## config.mk

```make
export PLATFORM = asap7
export DESIGN_NAME = fp_multiply_top_flat
export DESIGN_NICKNAME = d
export VERILOG_FILES = /design/src/rtl/fp32_pkg.sv /design/src/rtl/fp_multiply_if.sv /design/src/rtl/fp_mul_norm_round.sv /design/src/rtl/fp_multiply_top.sv /design/src/flat_wrapper.sv
export SDC_FILE = /design/constraint.sdc
export NUM_CORES = 2
export LEC_CHECK = 0
export BUFFER_PORTS_ARGS = -buffer_cell BUFx2_ASAP7_75t_R
export CAP_MARGIN = 20
export CORE_ASPECT_RATIO = 0.5
export CORE_MARGIN = 2.5
export CORE_UTILIZATION = 55
export CORNER = WC
export DETAILED_ROUTE_END_ITERATION = 6
export GPL_TIMING_DRIVEN = 0
export PLACE_DENSITY = 0.75
export RECOVER_POWER = 100
export SETUP_SLACK_MARGIN = 10.0
export SKIP_LAST_GASP = 1
export SYNTH_ARGS = -nofsm -noshare
export SYNTH_HDL_FRONTEND = slang
export SYNTH_SLANG_ARGS = --single-unit
```

## constraint.sdc

```tcl
# times in ps, capacitances in fF
create_clock -name clk_i -period 1900 [get_ports clk_i]
set_input_delay 190 -clock clk_i [delete_from_list [all_inputs] [get_ports clk_i]]
set_output_delay 190 -clock clk_i [all_outputs]
set_load 2 [all_outputs]
```

## src/rtl/fp32_pkg.sv

```systemverilog
// Shared binary32 types, constants and operand classification for the FP multiplier.
// Honours FP_MUL_SPECIALS_EN: when defined, exponent-255 operands are classified as Inf/NaN.
package fp32_pkg;

  localparam int          FP32_BIAS       = 127;
  localparam logic [31:0] FP32_QNAN       = 32'h7FC00000;
  localparam logic [31:0] FP32_POS_INF    = 32'h7F800000;
  localparam logic [31:0] FP32_MAX_FINITE = 32'h7F7FFFFF;

  typedef struct packed {
    logic        sign;
    logic [7:0]  exp;
    logic [22:0] frac;
  } fp32_t;

  typedef struct packed {
    logic zero;
    logic inf;
    logic nan;
  } fp_flags_t;

  // Denormals count as zero; without specials, exponent 255 is just a large normal.
  function automatic fp_flags_t classify(input fp32_t x);
    fp_flags_t f;
    f.zero = (x.exp == 8'h00);
`ifdef FP_MUL_SPECIALS_EN
    f.inf  = (x.exp == 8'hFF) && (x.frac == 23'd0);
    f.nan  = (x.exp == 8'hFF) && (x.frac != 23'd0);
`else
    f.inf  = 1'b0;
    f.nan  = 1'b0;
`endif
    return f;
  endfunction

endpackage

```

## src/rtl/fp_multiply_if.sv

```systemverilog
// Operand/result bundle of the FP multiplier; no handshake, one pair per cycle.
interface fp_multiply_if;
  logic [31:0] a_i;
  logic [31:0] b_i;
  logic [31:0] product_o;

  modport master (output a_i, output b_i, input product_o);
  modport slave  (input a_i, input b_i, output product_o);
endinterface

```

## src/rtl/fp_mul_norm_round.sv

```systemverilog
// Combinational stage 3: normalize, round-to-nearest-even, handle zero/under/overflow, pack.
// FP_MUL_SPECIALS_EN selects overflow to infinity (defined) or to max finite (undefined).
module fp_mul_norm_round
  import fp32_pkg::*;
(
  input  logic [47:0]       prod,
  input  logic signed [9:0] exp_in,
  input  logic              sign,
  input  fp_flags_t         flags_a,
  input  fp_flags_t         flags_b,
  output logic [31:0]       result
);

  logic [22:0]       mant;
  logic [22:0]       mant_r;
  logic              guard;
  logic              sticky;
  logic              round_up;
  logic              carry;
  logic signed [9:0] exp_n;

  always_comb begin
    mant     = '0;
    mant_r   = '0;
    guard    = 1'b0;
    sticky   = 1'b0;
    round_up = 1'b0;
    carry    = 1'b0;
    exp_n    = exp_in;
    result   = '0;

    if (prod[47]) begin
      mant   = prod[46:24];
      guard  = prod[23];
      sticky = |prod[22:0];
      exp_n  = exp_in + 10'sd1;
    end else begin
      mant   = prod[45:23];
      guard  = prod[22];
      sticky = |prod[21:0];
    end

    round_up        = guard & (sticky | mant[0]);
    {carry, mant_r} = {1'b0, mant} + {23'd0, round_up};
    // A carry-out leaves mant_r all zero, which is exactly 1.0 at the next exponent.
    if (carry) exp_n = exp_n + 10'sd1;

    if (flags_a.nan || flags_b.nan) begin
      result = FP32_QNAN;
    end else if (flags_a.inf || flags_b.inf) begin
      result = (flags_a.zero || flags_b.zero) ? FP32_QNAN : {sign, FP32_POS_INF[30:0]};
    end else if (flags_a.zero || flags_b.zero) begin
      result = {sign, 31'd0};
    end else if (exp_n <= 10'sd0) begin
      result = {sign, 31'd0};
    end else if (exp_n >= 10'sd255) begin
`ifdef FP_MUL_SPECIALS_EN
      result = {sign, FP32_POS_INF[30:0]};
`else
      result = {sign, FP32_MAX_FINITE[30:0]};
`endif
    end else begin
      result = {sign, exp_n[7:0], mant_r};
    end
  end

endmodule

```

## src/rtl/fp_multiply_top.sv

```systemverilog
// Three-stage binary32 multiplier: unpack, significand multiply, normalize/round/pack.
module fp_multiply_top
  import fp32_pkg::*;
(
  input  logic          clk_i,
  input  logic          reset_i,
  fp_multiply_if.slave  bus
);

  fp32_t a_in;
  fp32_t b_in;
  assign a_in = bus.a_i;
  assign b_in = bus.b_i;

  logic              s1_sign;
  logic [7:0]        s1_ea;
  logic [7:0]        s1_eb;
  logic [23:0]       s1_ma;
  logic [23:0]       s1_mb;
  fp_flags_t         s1_flags_a;
  fp_flags_t         s1_flags_b;

  logic              s2_sign;
  logic [47:0]       s2_prod;
  logic signed [9:0] s2_exp;
  fp_flags_t         s2_flags_a;
  fp_flags_t         s2_flags_b;

  logic [31:0]       s3_result;

  always_ff @(posedge clk_i) begin
    if (!reset_i) begin
      s1_sign    <= 1'b0;
      s1_ea      <= '0;
      s1_eb      <= '0;
      s1_ma      <= '0;
      s1_mb      <= '0;
      s1_flags_a <= '0;
      s1_flags_b <= '0;
    end else begin
      s1_sign    <= a_in.sign ^ b_in.sign;
      s1_ea      <= a_in.exp;
      s1_eb      <= b_in.exp;
      s1_ma      <= {1'b1, a_in.frac};
      s1_mb      <= {1'b1, b_in.frac};
      s1_flags_a <= classify(a_in);
      s1_flags_b <= classify(b_in);
    end
  end

  // Cleared stage 1 yields exponent -127, so a reset pipeline drains as zeros.
  always_ff @(posedge clk_i) begin
    if (!reset_i) begin
      s2_sign    <= 1'b0;
      s2_prod    <= '0;
      s2_exp     <= '0;
      s2_flags_a <= '0;
      s2_flags_b <= '0;
    end else begin
      s2_sign    <= s1_sign;
      s2_prod    <= s1_ma * s1_mb;
      s2_exp     <= $signed({2'b00, s1_ea}) + $signed({2'b00, s1_eb}) - 10'(FP32_BIAS);
      s2_flags_a <= s1_flags_a;
      s2_flags_b <= s1_flags_b;
    end
  end

  fp_mul_norm_round u_norm_round (
    .prod    (s2_prod),
    .exp_in  (s2_exp),
    .sign    (s2_sign),
    .flags_a (s2_flags_a),
    .flags_b (s2_flags_b),
    .result  (s3_result)
  );

  always_ff @(posedge clk_i) begin
    if (!reset_i) begin
      bus.product_o <= '0;
    end else begin
      bus.product_o <= s3_result;
    end
  end

endmodule

```

## src/flat_wrapper.sv

```systemverilog
// flat-port wrapper written by rule: the top's interface ports become plain ports
module fp_multiply_top_flat import fp32_pkg::*;
  (clk_i, reset_i, bus_a_i, bus_b_i, bus_product_o);
  fp_multiply_if bus_i ();
  input  logic clk_i;
  input  logic reset_i;
  input wire logic [$bits(bus_i.a_i)-1:0] bus_a_i;
  input wire logic [$bits(bus_i.b_i)-1:0] bus_b_i;
  output wire logic [$bits(bus_i.product_o)-1:0] bus_product_o;
  assign bus_i.a_i = bus_a_i;
  assign bus_i.b_i = bus_b_i;
  assign bus_product_o = bus_i.product_o;
  fp_multiply_top u_core (.clk_i(clk_i), .reset_i(reset_i), .bus(bus_i));
endmodule
```

==> results.py <==
metrics = {
    "sta": {
        "finalClockSkew_ps": 13.30,
        "rsz0062_at_grt": "no",
        "slew_headroom_pct": 2.869,
        "fin_ws_ps": 124.8,
        "final-setup-viol-count": 0,
        "hold_viol": 0,
        "fmax_ghz": 0.5633,
        "tightest_slew_ps": 310.8,
        "min_period_ps": 1775,
        "finalCritPeriodShare_pct": 93.43,
        "finalSetupTns_ps": 0,
        "slew_violations": 0,
    },
    "clock_tree": {
        "clock_latency_ps": 121,
        "clk_pin_slew_worst_paths_ps": 22,
        "htree_num_levels": 4,
        "postCtsSetupBuffers": 0,
        "cts_tree": "built",
        "cts_root_buf": "BUFx8",
        "clockBufferDepth": 2,
        "cts_resized": 0,
        "cts_sinks": 159,
        "hold_buffers": 0,
        "numCtsBuffers": 17,
    },
    "worst_setup_path": {
        "cp.required_ps": 1993,
        "startpoint_type": "flip-flop",
        "timing.critical_path.mode_cell": "FAx1",
        "crit_path_top_delay_cell": "FAx1",
        "endpoint_kind": "flip-flop",
        "critPathMaxStageDelay_ps": 205,
        "arrival_ps": 1869,
        "reg2reg_slack_ps": 125,
        "path_class": "flip-flop to flip-flop",
        "worstPathMaxFanout": 10,
    },
    "synthesis": {
        "synth_top_cell_by_area": "FAx1",
        "synth.cell_area_um2": 369.8,
        "synth_area_leaders": "FAx1 (26%), NOR2x1 (14%), DFFHQNx1 (13%)",
        "synth_top_area_share_pct": 26.38,
        "ys_seq_area_share_pct": 12.54,
        "synthCells": 3374,
        "synth_seq_cells": 159,
        "yosysWarnings": 1,
        "syn_nets": 3918,
        "ys_types": 41,
        "syn_area_per_cell_um2": 0.1096,
    },
    "place": {
        "gp_congestion": 0.6632,
        "place_hpwl_um": 7203,
        "io_buffers": 97,
        "place_ws_ps": 158.7,
    },
    "global_routing": {
        "grt_pass1_wl_um": 12990,
        "grt_use_total_pct": 10.60,
        "grt_pass1_vias": 24270,
        "grt_max_degree": 17,
        "overflow": 0,
    },
    "final_layout": {
        "nFillCells": 3470,
        "layout.nets": 4036,
        "drive_above_1_share_pct": 28.96,
        "antennaDiodeCount": 0,
        "area_growth_pct": 5.417,
        "final_util_pct": 58.86,
        "final_common_cell": "INVx1",
        "final_cell_mix": "INVx1 (890), NOR2x1 (577), FAx1 (478), BUFx2 (285), AND2x2 (162)",
    },
    "drt": {
        "wl_m4_um": 1520,
        "drt-m2-wl_um": 2555,
        "drt-pass1-iter-count": 4,
        "drc": 0,
        "ant_nets": 0,
        "drt_wl_total_um": 8400,
        "avgViaCountPerCell": 6.948,
        "vias": 25520,
        "wl_per_cell_um": 2.287,
        "dr_wl_m3_um": 4018,
        "drtIter0Drc": 500,
    },
    "power_and_ir_drop": {
        "p_clk_share_pct": 14.1,
        "p_int_uw": 379.7,
        "p_comb_share_pct": 70.3,
        "power_switching_uw": 307.6,
        "p_leak_uw": 4.464,
        "switching_share_pct": 44.46,
        "peakVddDrop_v": 0.001310,
        "power_density_mw_per_mm2": 1774,
        "seqPwrFrac_pct": 15.6,
    },
    "die": {
        "std_cell_rows": 67,
        "die_w_um": 41.67,
        "fp.coreArea_um2": 662.3,
        "io_pins": 98,
        "die_h_um": 23.34,
        "dieArea_um2": 972.4,
        "start_util_pct": 55.84,
    },
    "outcome": {
        "outcome": "complete, no violations",
    },
    "min_path": {
        "hold_class": "flip-flop to flip-flop",
    },
    "flow_run": {
        "maxCapViolCount": 0,
    },
}
==> stage by stage <==
step           cells  power [uW]  instance area (um2)  hold WS, ps
2_1_floorplan   3374       529.9                369.8        71.70
3_3_place_gp    3639       587.1                381.8        71.73
3_5_place_dp    3639       592.4                381.8        72.75
4_1_cts         3671       689.7                390.2        64.80
5_1_grt         3673       719.4                389.8        67.61
6_report        3673       691.7                389.8        64.67
==> worst max-delay path: cells and delay by family, from the launching register on <==
kind,cells,cell delay (ps)
xor+xnor,2,141
buf+inv,10,482
fa+ha+maj,7,691
flops,1,73
compound gates,1,52
simple gates,7,300
==> path summary, 6_finish.rpt <==
kind	from	endpoint	cells after the start
max	u_core.s1_ma[22]	u_core.s2_prod[41]	27
min	u_core.s1_sign	u_core.s2_sign	1
max reg2reg	u_core.s1_ma[22]	u_core.s2_prod[41]	27
min reg2reg	u_core.s1_sign	u_core.s2_sign	1
==> metal layers <==
metal,part of all wire [%],track usage (%)
M3,48,21.41
M6,0.071,0.04327
M2,30,22.57
M4,18,5.273
M5,3.5,2.308
M7,0.060,0.05257
==> power by group through the flow <==
stage | sequential [uW] | clock [uW] | combinational (uW)
6_report | 108 | 97.9 | 486
5_1_grt | 108 | 102 | 509
4_1_cts | 108 | 98.8 | 483
3_5_place_dp | 110 | 0 | 482
3_3_place_gp | 110 | 0 | 477
2_1_floorplan | 109 | 0 | 421
==> final cells by class <==
cell class	count	area (um2)	share of cell area, %
multi-input combinational	2136	270.2	69.31
sequential	159	46.36	11.89
inverter	890	38.93	9.986
buffer	189	13.82	3.546
timing repair buffer	99	7.232	1.855
clock buffer	23	6.605	1.694
tap	168	4.899	1.257
clock inverter	9	1.808	0.4638
==> flip-flops by register name, summed over array words and instances, names as in the netlist <==
| signal | count |
|---|---|
| u_core.s1_ma | 23 |
| u_core.s1_mb | 24 |
| u_core.s1_flags_b | 1 |
| u_core.s1_flags_a | 1 |
| u_core.s1_sign | 1 |
| u_core.s2_exp | 10 |
| u_core.s2_flags_b | 1 |
| u_core.s1_eb | 8 |
| u_core.s1_ea | 8 |
| u_core.s2_sign | 1 |
| u_core.s2_flags_a | 1 |
| u_core.s2_prod | 48 |
| u_core.bus.product_o | 32 |
==> logic make-up (layout without fill, tap and decap cells) <==
group           count (synthesis)  in the layout  share of synthesized area (%)
xor+xnor                      227            227                          9.845
flops                         159            159                          12.54
fa+ha+maj                     524            524                          28.02
compound gates                249            249                          7.724
buf+inv                      1079           1210                          14.35
simple gates                 1136           1136                          27.52
==> synthesized netlist by cell type <==
cell and number:
AOI21x1 17, OAI22x1 3, AO211x2 4, AND5x2 1, BUFx2 183, AND3x1 46, NAND2x1 68, OA22x2 5
INVx1 890, MAJx2 46, OR3x1 68, DFFHQNx1 159, OR5x1 12, OA21x2 89, AO21x1 57, BUFx6f 2
NAND2x2 1, FAx1 478, NOR2x1 577, BUFx12f 1, AO31x2 2, NOR3x1 10, OR2x2 136, OAI21x1 22
AND5x1 6, XOR2x2 103, OR4x1 26, AO221x1 3, AND4x1 20, OA211x2 17, XNOR2x2 124, OA31x2 5
AO32x1 4, OA222x2 1, AOI211x1 10, AOI221x1 2, BUFx3 3, AO22x1 7, NAND3x1 3, AOI22x1 1
AND2x2 162
Power figures use the tool's default switching activity.
